--- src/rtl/trainerror_hs_responder.sv ---
// Responder side of the TRAINERROR sideband handshake: accepts a partner ENTRY_REQ,
// waits for the LTSM to enter TRAINERROR, then answers with ENTRY_RESP.
module trainerror_hs_responder #(
    parameter int SB_MSG_WIDTH   = 4,
    parameter int TIMEOUT_CYCLES = 1024,
    parameter int TO_W           = 11
) (
    input  logic                    i_clk,
    input  logic                    i_rst_n,
    input  logic                    i_trainerror_en,
    input  logic                    i_msg_valid,
    input  logic [SB_MSG_WIDTH-1:0] i_Rx_SbMessage,
    input  logic                    i_falling_edge_busy,
    output logic [SB_MSG_WIDTH-1:0] o_TX_SbMessage,
    output logic                    o_valid_Partner,
    output logic                    o_partner_valid,
    output logic                    o_req_detected,
    output logic                    o_trainerror_end_Partner,
    output logic                    o_timeout
);

    localparam logic [SB_MSG_WIDTH-1:0] MSG_REQ  = SB_MSG_WIDTH'(4'hF);
    localparam logic [SB_MSG_WIDTH-1:0] MSG_RESP = SB_MSG_WIDTH'(4'hE);
    localparam logic [TO_W-1:0]         TO_LAST  = TO_W'(TIMEOUT_CYCLES - 1);

    typedef enum logic [2:0] {
        IDLE      = 3'd0,
        WAIT_EN   = 3'd1,
        SEND_RESP = 3'd2,
        DONE      = 3'd3,
        TIMEOUT   = 3'd4
    } state_e;

    state_e                  cs_q, ns_d;
    logic [TO_W-1:0]         cnt_q, cnt_d;
    logic [SB_MSG_WIDTH-1:0] tx_q;
    logic                    valid_q, pv_q, req_q, end_q, to_q;

    always_ff @(posedge i_clk or negedge i_rst_n) begin
        if (!i_rst_n) begin
            cs_q  <= IDLE;
            cnt_q <= '0;
        end else begin
            cs_q  <= ns_d;
            cnt_q <= cnt_d;
        end
    end

    always_comb begin
        ns_d = cs_q;
        case (cs_q)
            IDLE:      if (i_msg_valid && i_Rx_SbMessage == MSG_REQ) ns_d = WAIT_EN;
            // Enable is checked before expiry so a late LTSM entry still gets answered.
            WAIT_EN:   if (i_trainerror_en)       ns_d = SEND_RESP;
                       else if (cnt_q == TO_LAST) ns_d = TIMEOUT;
            SEND_RESP: if (!i_trainerror_en)        ns_d = IDLE;
                       else if (i_falling_edge_busy) ns_d = DONE;
            DONE:      if (!i_trainerror_en)        ns_d = IDLE;
            TIMEOUT:   ns_d = IDLE;
            default:   ns_d = IDLE;
        endcase
    end

    // Counter only runs across consecutive WAIT_EN cycles; entry and any other state clear it.
    always_comb begin
        cnt_d = '0;
        if (cs_q == WAIT_EN && ns_d == WAIT_EN) cnt_d = cnt_q + TO_W'(1);
    end

    always_ff @(posedge i_clk or negedge i_rst_n) begin
        if (!i_rst_n) begin
            tx_q    <= '0;
            valid_q <= 1'b0;
            pv_q    <= 1'b0;
            req_q   <= 1'b0;
            end_q   <= 1'b0;
            to_q    <= 1'b0;
        end else begin
            tx_q    <= (ns_d == SEND_RESP) ? MSG_RESP : '0;
            valid_q <= (ns_d == SEND_RESP);
            pv_q    <= (ns_d == WAIT_EN) || (ns_d == SEND_RESP) || (ns_d == DONE);
            req_q   <= (cs_q == IDLE) && (ns_d == WAIT_EN);
            end_q   <= (ns_d == DONE);
            to_q    <= (ns_d == TIMEOUT);
        end
    end

    assign o_TX_SbMessage           = tx_q;
    assign o_valid_Partner          = valid_q;
    assign o_partner_valid          = pv_q;
    assign o_req_detected           = req_q;
    assign o_trainerror_end_Partner = end_q;
    assign o_timeout                = to_q;

endmodule

--- config.mk ---
export PLATFORM = ihp-sg13g2
export DESIGN_NAME = trainerror_hs_responder
export DESIGN_NICKNAME = d
export VERILOG_FILES = /design/src/rtl/trainerror_hs_responder.sv
export SDC_FILE = /design/constraint.sdc
export NUM_CORES = 1
export LEC_CHECK = 0
export BUFFER_PORTS_ARGS = -buffer_cell sg13g2_buf_2
export CAP_MARGIN = 30
export CORE_AREA = 20 20 83 86
export DETAILED_ROUTE_END_ITERATION = 7
export DIE_AREA = 0 0 103 106
export GPL_ROUTABILITY_DRIVEN = 0
export PLACE_DENSITY = 0.67
export SETUP_SLACK_MARGIN = 0.2
export SYNTH_ARGS = -nofsm -noshare
export SYNTH_HDL_FRONTEND = slang
export SYNTH_SLANG_ARGS = --single-unit
--- constraint.sdc ---
create_clock -name i_clk -period 1.28 [get_ports i_clk]
set_clock_uncertainty 0.1 [all_clocks]
set_input_delay 0.064 -clock i_clk [delete_from_list [all_inputs] [get_ports i_clk]]
set_output_delay 0.064 -clock i_clk [all_outputs]
set_load 0.005 [all_outputs]
--- ihp-sg13g2_excerpts/config.mk ---
# Some lines of ihp-sg13g2/config.mk
# The design's config.mk overrides what is set with ?=.
export DONT_USE_CELLS += \
sg13g2_lgcp_1 \
sg13g2_sighold \
sg13g2_slgcp_1 \
sg13g2_dfrbp_2
export MIN_ROUTING_LAYER    ?= Metal2
export MAX_ROUTING_LAYER    ?= Metal5
--- ihp-sg13g2_excerpts/tech.lef ---
# Some lines of ihp-sg13g2/lef/sg13g2_tech.lef
LAYER Metal2
  TYPE ROUTING ;
  DIRECTION VERTICAL ;
  PITCH 0.48 ;
  WIDTH 0.20 ;
END Metal2
LAYER Metal3
  TYPE ROUTING ;
  DIRECTION HORIZONTAL ;
  PITCH 0.42 ;
  WIDTH 0.20 ;
END Metal3
LAYER Metal4
  TYPE ROUTING ;
  DIRECTION VERTICAL ;
  PITCH 0.48 ;
  WIDTH 0.20 ;
END Metal4
LAYER Metal5
  TYPE ROUTING ;
  DIRECTION HORIZONTAL ;
  PITCH 0.42 ;
  WIDTH 0.20 ;
END Metal5
# Some lines of ihp-sg13g2/lef/sg13g2_stdcell.lef
SITE CoreSite
  CLASS CORE ;
  SIZE 0.48 BY 3.78 ;
END CoreSite
--- ihp-sg13g2_excerpts/setRC.tcl ---
# Some lines of ihp-sg13g2/setRC.tcl
# Resistance in kohm and capacitance in pF, per um of wire. Final timing uses extracted values instead.
set_layer_rc -layer Metal2 -resistance 2.53519E-03 -capacitance 1.69121E-04
set_layer_rc -layer Metal3 -resistance 1.54329E-03 -capacitance 1.82832E-04
set_layer_rc -layer Metal4 -resistance 6.31424E-04 -capacitance 1.66454E-04
set_layer_rc -layer Metal5 -resistance 6.84051E-04 -capacitance 8.57431E-05
set_wire_rc -signal -resistance 2.07259E-03 -capacitance 1.73072E-04
set_wire_rc -clock -resistance 2.48603E-03 -capacitance 1.44812E-04
--- ihp-sg13g2_excerpts/cells.lib ---
/* Parts of the Liberty data used for synthesis and timing (excerpt, values as in the source). It
   holds, for a selection of cell families, the type with the most instances after synthesis (run
   1). Some cells of the worst setup path after synthesis (run 1) are included. Some of that path's
   arcs have their delay table, with only the index points near the path's slews and loads. Other
   cells, attributes and tables are omitted. */
/* ihp-sg13g2/lib/sg13g2_stdcell_typ_1p20V_25C.lib */
library (sg13g2_stdcell_typ_1p20V_25C) {
  delay_model : table_lookup;
  capacitive_load_unit (1,pf);
  leakage_power_unit : "1pW";
  time_unit : "1ns";
  voltage_unit : "1V";
  input_threshold_pct_fall : 50;
  input_threshold_pct_rise : 50;
  nom_temperature : 25;
  nom_voltage : 1.2;
  output_threshold_pct_fall : 50;
  output_threshold_pct_rise : 50;
  slew_lower_threshold_pct_fall : 20;
  slew_lower_threshold_pct_rise : 20;
  slew_upper_threshold_pct_fall : 80;
  slew_upper_threshold_pct_rise : 80;
  operating_conditions (sg13g2_stdcell_typ_1p20V_25C) {
    process : 1;
    temperature : 25;
    voltage : 1.2;
  }
  lu_table_template (TIMING_DELAY_7x7ds1) {
    variable_1 : input_net_transition;
    variable_2 : total_output_net_capacitance;
  }
  cell (sg13g2_buf_8) {
    area : 23.5872;
    pin (X) {
      direction : "output";
      function : "A";
      timing () {
        related_pin : "A";
        timing_sense : positive_unate;
        timing_type : combinational;
        cell_rise (TIMING_DELAY_7x7ds1) {
          index_1 ("0.0186, 0.0966");
          index_2 ("0.001, 0.1872, 0.312");
          values ( \
            "0.0558704, 0.128711, 0.172578", \
            "0.0936785, 0.167695, 0.211413" \
          );
        }
      }
    }
    pin (A) {
      direction : "input";
      capacitance : 0.00856578;
    }
  }
  cell (sg13g2_dfrbpq_1) {
    area : 48.9888;
    cell_leakage_power : 510.516;
    pin (Q) {
      direction : "output";
      function : "IQ";
      timing () {
        related_pin : "CLK";
        timing_sense : non_unate;
        timing_type : rising_edge;
        cell_rise (TIMING_DELAY_7x7ds1) {
          index_1 ("0.0186, 0.0966");
          index_2 ("0.001, 0.0234, 0.039");
          values ( \
            "0.156312, 0.221556, 0.264872", \
            "0.193883, 0.259702, 0.303134" \
          );
        }
      }
    }
    pin (CLK) {
      direction : "input";
      capacitance : 0.00276968;
    }
    pin (D) {
      direction : "input";
      capacitance : 0.00141962;
    }
    pin (RESET_B) {
      direction : "input";
      capacitance : 0.00508666;
    }
    ff (IQ,IQN) {
      clear : "RESET_B'";
      clocked_on : "CLK";
      next_state : "D";
    }
  }
  cell (sg13g2_nor2_1) {
    area : 7.2576;
    cell_leakage_power : 82.9235;
    pin (Y) {
      direction : "output";
      function : "!(A+B)";
    }
    pin (A) {
      direction : "input";
      capacitance : 0.00304068;
    }
    pin (B) {
      direction : "input";
      capacitance : 0.00291906;
    }
  }
  cell (sg13g2_nor4_1) {
    area : 10.8864;
    pin (Y) {
      direction : "output";
      function : "!(A+B+C+D)";
      timing () {
        related_pin : "B";
        timing_sense : negative_unate;
        timing_type : combinational;
        cell_rise (TIMING_DELAY_7x7ds1) {
          index_1 ("0.0966, 0.174, 0.3294");
          index_2 ("0.001, 0.0234, 0.039");
          values ( \
            "0.136035, 0.404107, 0.587948", \
            "0.152795, 0.425111, 0.609337", \
            "0.176436, 0.465207, 0.650311" \
          );
        }
      }
    }
    pin (A) {
      direction : "input";
      capacitance : 0.00298675;
    }
    pin (B) {
      direction : "input";
      capacitance : 0.003003;
    }
    pin (C) {
      direction : "input";
      capacitance : 0.00297233;
    }
    pin (D) {
      direction : "input";
      capacitance : 0.00283259;
    }
  }
  cell (sg13g2_or2_1) {
    area : 9.072;
    pin (X) {
      direction : "output";
      function : "(A+B)";
      timing () {
        related_pin : "B";
        timing_sense : positive_unate;
        timing_type : combinational;
        cell_rise (TIMING_DELAY_7x7ds1) {
          index_1 ("0.0186, 0.0966, 0.174");
          index_2 ("0.001, 0.0234");
          values ( \
            "0.0521907, 0.117816", \
            "0.0863646, 0.152687", \
            "0.107793, 0.174958" \
          );
        }
      }
    }
    pin (A) {
      direction : "input";
      capacitance : 0.00246875;
    }
    pin (B) {
      direction : "input";
      capacitance : 0.00229712;
    }
  }
  cell (sg13g2_xor2_1) {
    area : 14.5152;
    cell_leakage_power : 184.817;
    pin (X) {
      direction : "output";
      function : "(A^B)";
    }
    pin (A) {
      direction : "input";
      capacitance : 0.00574527;
    }
    pin (B) {
      direction : "input";
      capacitance : 0.00513561;
    }
  }
}
# The excerpt's cells in the synthesized netlist (run 1)
[synth_cells_by_type] cell_type="dfrbpq_1" count=18 total_area_um2=881.8
[synth_cells_by_type] cell_type="nor2_1" count=15 total_area_um2=108.9
[synth_cells_by_type] cell_type="xor2_1" count=5 total_area_um2=72.6
[synth_cells_by_type] cell_type="nor4_1" count=2 total_area_um2=21.8
[synth_cells_by_type] cell_type="or2_1" count=2 total_area_um2=18.1
[synth_cells_by_type] cell_type="buf_8" count=1 total_area_um2=23.6
[synth_cells_by_type] cell_type="other types (15)" count=34 total_area_um2=323.0
[synth_cells_by_type] cell_type="total" count=77 total_area_um2=1449.7

# Cell delays on the worst setup path before layout (run 1)
# Ideal clock, no wire load.
[synth_path_start] kind="flip-flop to flip-flop" launch_clk_at_ns=0.0000
[synth_path_arcs] cell_type="dfrbpq_1" pins="CLK -> Q" edges="rise -> rise" input_transition_ns=0.0000 load_cap_pF=0.0200 cell_delay_ns=0.2025 t_out_ns=0.2025
[synth_path_arcs] cell_type="nand4_1" pins="B -> Y" edges="rise -> fall" input_transition_ns=0.0900 load_cap_pF=0.0086 cell_delay_ns=0.1570 t_out_ns=0.3595
[synth_path_arcs] cell_type="nor4_1" pins="B -> Y" edges="fall -> rise" input_transition_ns=0.1357 load_cap_pF=0.0024 cell_delay_ns=0.1608 t_out_ns=0.5202
[synth_path_arcs] cell_type="or2_1" pins="B -> X" edges="rise -> rise" input_transition_ns=0.1129 load_cap_pF=0.0087 cell_delay_ns=0.1138 t_out_ns=0.6340
[synth_path_arcs] cell_type="buf_8" pins="A -> X" edges="rise -> rise" input_transition_ns=0.0480 load_cap_pF=0.0209 cell_delay_ns=0.0780 t_out_ns=0.7120
[synth_path_arcs] cell_type="nand3_1" pins="A -> Y" edges="rise -> fall" input_transition_ns=0.0253 load_cap_pF=0.0014 cell_delay_ns=0.0488 t_out_ns=0.7607
[synth_capture] arrival_ns=0.7607 required_time_ns=1.0530 setup_slack_ns=0.2923

==> flow_metrics.tcl, run 1 <==
set metrics [dict create \
    grt_max_degree 9 \
    dieArea_um2 10900 \
    arrival_ns 0.97 \
    tap_cells 0 \
    yosysSeqAreaShare_pct 60.8 \
    whs_ns 0.0493 \
    setup.worst_path.class "flip-flop to flip-flop" \
    worstPathCellList "nand4_1 -> nor4_1 -> or2_2 -> nand3_1" \
    cts_buffer_depth 2 \
    relSlewSlack_pct 90.7 \
    period_needed_ns 0.992 \
    yosysWarnings 1 \
    tns_ns 0 \
    first_pass_iters 4 \
    h-tree-depth 2 \
    rsz0062_at_grt "false" \
    place_worst_setup_slack_ns 0.201 \
    synth.ff_latch_count 18 \
    drv_fanout 0 \
    die_h_um 106 \
    yosys.area.top_type "dfrbpq_1" \
    wl_metal2_mm 1.27 \
    hold_class "primary input to flip-flop" \
    p_per_area_nw_per_um2 600 \
    slowest_stage "dfrbpq_2" \
    syn_inst 77 \
    clk_latency_ns 0.19 \
    final-setup-viol-count 0 \
    maxCapViolCount 0 \
    avgSynthCellArea_um2 18.8 \
    drive_above_1_share_pct 28.0 \
    synth_area_um2 1450 \
    vias 615 \
    clkTransAtPathRegs_ns 0.06 \
    dp_hpwl_mm 1.64 \
    p_leak_nw 136 \
    via_per_inst 5.75 \
    critPathTopFamily "simple AND/OR/NAND/NOR gates" \
    drt-initial-drc-count 30 \
    tightest_slew_ns 0.233 \
    cts_buffers 5 \
    path_buf_inv 0 \
    synth_top_cells_by_count "18 x dfrbpq_1, 15 x nor2_1, 5 x buf_1, 5 x xor2_1" \
    synth_area_leaders "dfrbpq_1 61%, nor2_1 7.5%, xor2_1 5.0%" \
    io_pins 18 \
    antenna_found_initial 0 \
    cts_tree "done" \
    cts_root_buf "buf_2" \
    die_w_um 103 \
    finalHoldViolations 0 \
    ys_types 21 \
    wl_metal4_um 50 \
    fp.coreArea_um2 3770 \
    outcome "completed" \
    grtUsageTotal_pct 3.25 \
    max_freq_mhz 1010 \
    ir_drop_mv 2.92 \
    end_kind "flip-flop" \
    fillers 221 \
    n_antenna_cell 0 \
    grt_pass1_wl_mm 3.54 \
    area_delta_synth_final_pct 21.2 \
    slowest_delay_ns 0.21 \
    finalMaxSlewViolations 0 \
    synth.most_common_cell "dfrbpq_1" \
    overflow 0 \
    final_antenna_net_count 0 \
    period_share_pct 77.5 \
    placed_area_um2 1560 \
    cts.sinks 18 \
    fin_area_um2 1760 \
    drc_errors 0 \
    wl_metal3_mm 1.02 \
    fin_ws_ns 0.288 \
    cp_max_fo 7 \
    syn_nets 86 \
    grt_pass1_vias 600 \
    nets 116 \
    initial_core_util_pct 38.4 \
    start_kind "flip-flop" \
    cp.required_ns 1.25 \
    fp-row-count 16 \
    yosys.area.top_type_share_pct 60.8 \
    io_buffers 16 \
    avgRoutedWirePerCell_um 21.8 \
    drt-total-wl_mm 2.34 \
    yosys_most_used_dff "dfrbpq_1" \
]
[metal layers]
layer / global-route usage [%] / part of all wire [%]
Metal3: 5.56 / 44
Metal4: 0 / 2.1
Metal2: 7.72 / 54
Metal5: 0 / 0
[final timing paths]
path / startpoint / to / slack, ns / cells past startpoint
setup reg to reg: cnt_q[4] / o_partner_valid / 0.29 / 4
setup / recovery: cnt_q[4] / o_partner_valid / 0.29 / 4
min in group asynchronous: i_rst_n / cnt_q[0] / 0.36 / 2
hold reg to reg: cnt_q[10] / cnt_q[10] / 0.18 / 2
hold / removal: i_trainerror_en / o_trainerror_end_Partner / 0.05 / 3
max in group asynchronous: i_rst_n / o_req_detected / 0.42 / 3
[through the flow]
step	util, %	power (mW)	instances
2_1_floorplan	-	0.821	77
3_3_place_gp	41.3	0.846	90
3_5_place_dp	41.3	0.848	90
4_1_cts	45.4	1.06	103
5_1_grt	46.5	1.09	107
6_report	46.5	1.05	107
[final cells by class]
class	instances	area [µm²]	share of cell area (%)
Sequential cell	18	896	51.0
Multi-Input combinational cell	48	481	27.4
Timing Repair Buffer	29	294	16.7
Clock buffer	5	45.4	2.58
Inverter	4	21.8	1.24
Clock inverter	2	10.9	0.620
Tie cell	1	7.26	0.413
[cells by family (layout without fill, tap and decap cells)]
kind of cell / after synthesis / after routing / synth area share (%)
and+or+nand+nor: 38 / 38 / 23.4
DFF: 18 / 18 / 60.8
buffers and inverters: 10 / 40 / 5.63
xor gates and xnor gates: 9 / 9 / 9.01
other: 1 / 1 / 0.501
AOI/OAI and AO/OA: 1 / 1 / 0.626
[state kept, by name, summed over array words and instances (netlist names)]
register / cells
cs_q: 3
cnt_q: 11
o_partner_valid: 1
o_TX_SbMessage: 1
o_trainerror_end_Partner: 1
o_req_detected: 1
[timing repair]
| action | in CTS | in global routing |
|---|---|---|
| resized for setup | 1 | 8 |
| pin swaps | 1 | 4 |
| hold endpoints to repair | 6 | 0 |
| setup buffers | 0 | 4 |
| endpoints found under the setup margin | 1 | 10 |
| hold buffers | 6 | 0 |
[placed cells by master (no fill, tap or decap), drive strengths merged, types with 2 or more instances in the layout]
cell type / n
inv: 6
dlygate4sd3: 6
nand4: 4
nor3: 2
or2: 2
buf: 28
nand2b: 2
nand2: 3
dfrbpq: 18
nor4: 2
xor2: 5
nand3: 3
nor2: 15
xnor2: 4
[where the power goes]
part	switching (mW)	total (mW)	internal [mW]
clock network	0.124	0.207	0.0822
logic	0.0260	0.0603	0.0343
registers	0.00731	0.787	0.780
total	0.158	1.05	0.896
[worst reg2reg max path, stage by stage, from the launching register on]
cell and delay [ns]:
dfrbpq_2 0.21, nand4_1 0.17, nor4_1 0.16, or2_2 0.16
nand3_1 0.07
Note: power is estimated with default switching activity, not from simulation.
==> inputs of run 2 (changes only) <==
PLACE_DENSITY = 0.69   (was 0.67)
clock period = 0.9 ns   (was 1.28 ns; I/O delays follow)
==> flow_metrics.tcl, run 2 (synthesized netlist as in run 1, its figures left out) <==
set metrics [dict create \
    cts_buffer_depth 2 \
    grt_max_degree 9 \
    p_per_area_nw_per_um2 791 \
    drt-initial-drc-count 32 \
    finalHoldViolations 0 \
    wl_metal2_mm 1.47 \
    final_cell_mix "24 x buf_1, 22 x buf_2, 11 x dfrbpq_1" \
    violations "setup timing" \
    drt-total-wl_mm 2.65 \
    finalPower_mw 1.52 \
    period_share_pct 116 \
    fillers 228 \
    cp-startpoint "cnt_q[5]" \
    end_kind "flip-flop" \
    rsz0062_at_grt "true" \
    maxCapViolCount 0 \
    tightest_slew_ns 0.222 \
    fp.coreArea_um2 3770 \
    ir_drop_mv 5.05 \
    outcome "finished, violations left" \
    cp.required_ns 0.87 \
    place_worst_setup_slack_ns -0.122 \
    dp_hpwl_mm 1.80 \
    h-tree-depth 2 \
    avgRoutedWirePerCell_um 21.7 \
    regMostFlops "cnt_q" \
    die_w_um 103 \
    timing.rr.start "cnt_q[5]" \
    cts_buffers 5 \
    tns_ns -1.46 \
    antenna_found_initial 0 \
    final_antenna_net_count 0 \
    fin_ws_ns -0.145 \
    max_freq_mhz 957 \
    dieArea_um2 10900 \
    first_pass_iters 2 \
    cts.sinks 18 \
    start_kind "flip-flop" \
    grt_pass1_wl_mm 4.18 \
    period_needed_ns 1.05 \
    multi_input_area_um2 546 \
    via_per_inst 5.29 \
    relSlewSlack_pct 91.1 \
    layout_commonest_cell "buf_1" \
    nets 130 \
    vias 645 \
    die_h_um 106 \
    cp_max_fo 3 \
    fin_area_um2 1920 \
    grtUsageTotal_pct 3.65 \
    cts_tree "done" \
    final-setup-viol-count 14 \
    tap_cells 0 \
    placed_area_um2 1650 \
    clkTransAtPathRegs_ns 0.07 \
    drv_fanout 0 \
    initial_core_util_pct 38.4 \
    n_antenna_cell 0 \
    hold_class "primary input to flip-flop" \
    seq_area_um2 894 \
    ctsHoldBuffers 1 \
    largest_register_ff_count 11 \
    cts_root_buf "buf_2" \
    top_regs "cnt_q x11, cs_q x3" \
    setup.worst_path.class "flip-flop to flip-flop" \
    io_buffers 16 \
    drc_errors 0 \
    clk_latency_ns 0.19 \
    highest_layer "Metal4" \
    p_leak_nw 124 \
    wl_metal3_mm 1.13 \
    io_pins 18 \
    drive_above_1_share_pct 36.9 \
    fp-row-count 16 \
    hp-start "i_Rx_SbMessage[0]" \
    arrival_ns 1.01 \
    grt_pass1_vias 662 \
    fin_util_pct 50.8 \
    finalMaxSlewViolations 0 \
    overflow 0 \
    area_delta_synth_final_pct 32.3 \
    wl_metal4_um 51 \
]
[run 2: path summary, 6_finish.rpt]
path	end	slack, ns	cells after the start
max in group asynchronous	cnt_q[5]	0.36	2
min	o_req_detected	0.01	4
max reg2reg	cnt_q[9]	-0.15	4
min reg2reg	cnt_q[10]	0.17	2
min in group asynchronous	cs_q[2]	0.17	2
max	cnt_q[9]	-0.15	4
[run 2: cell type report]
type                       instances  area share [%]
clock inverter                     2           0.568
timing repair buffer              43            20.1
sequential                        18            46.6
tie                                1           0.378
multi-input combinational         48            28.5
inverter                           4            1.14
clock buffer                       6            2.74
[run 2: stage by stage]
step	hold WS, ns	cells
floorplan	0.0420	77
global route	-0.00241	122
CTS	-0.00107	118
finish	0.0135	122
global placement	0.121	102
detailed placement	0.122	102
[run 2: routing by layer]
metal	up-vias	track usage, %
Metal4	0	0
Metal2	288	9.29
Metal5	-	0
Metal3	8	5.83
Metal1	349	-
[run 2: what timing repair did]
action	4_1_cts	5_1_grt
pin swaps	9	13
hold endpoints to repair	3	1
setup buffers	7	4
resized for setup	8	10
setup endpoints to repair	19	19
[run 2: worst max-delay path, cell delays in order, from the launching register on]
cell and delay (ns):
dfrbpq_1 0.20, nand4_1 0.22, or3_1 0.23, xnor2_1 0.11, nor2_1 0.05
[run 2: power breakdown]
group / internal (mW) / switching [mW] / total (mW)
logic: 0.0430 / 0.0449 / 0.0879
clock network: 0.130 / 0.183 / 0.313
registers: 1.11 / 0.00800 / 1.12
total: 1.28 / 0.236 / 1.52
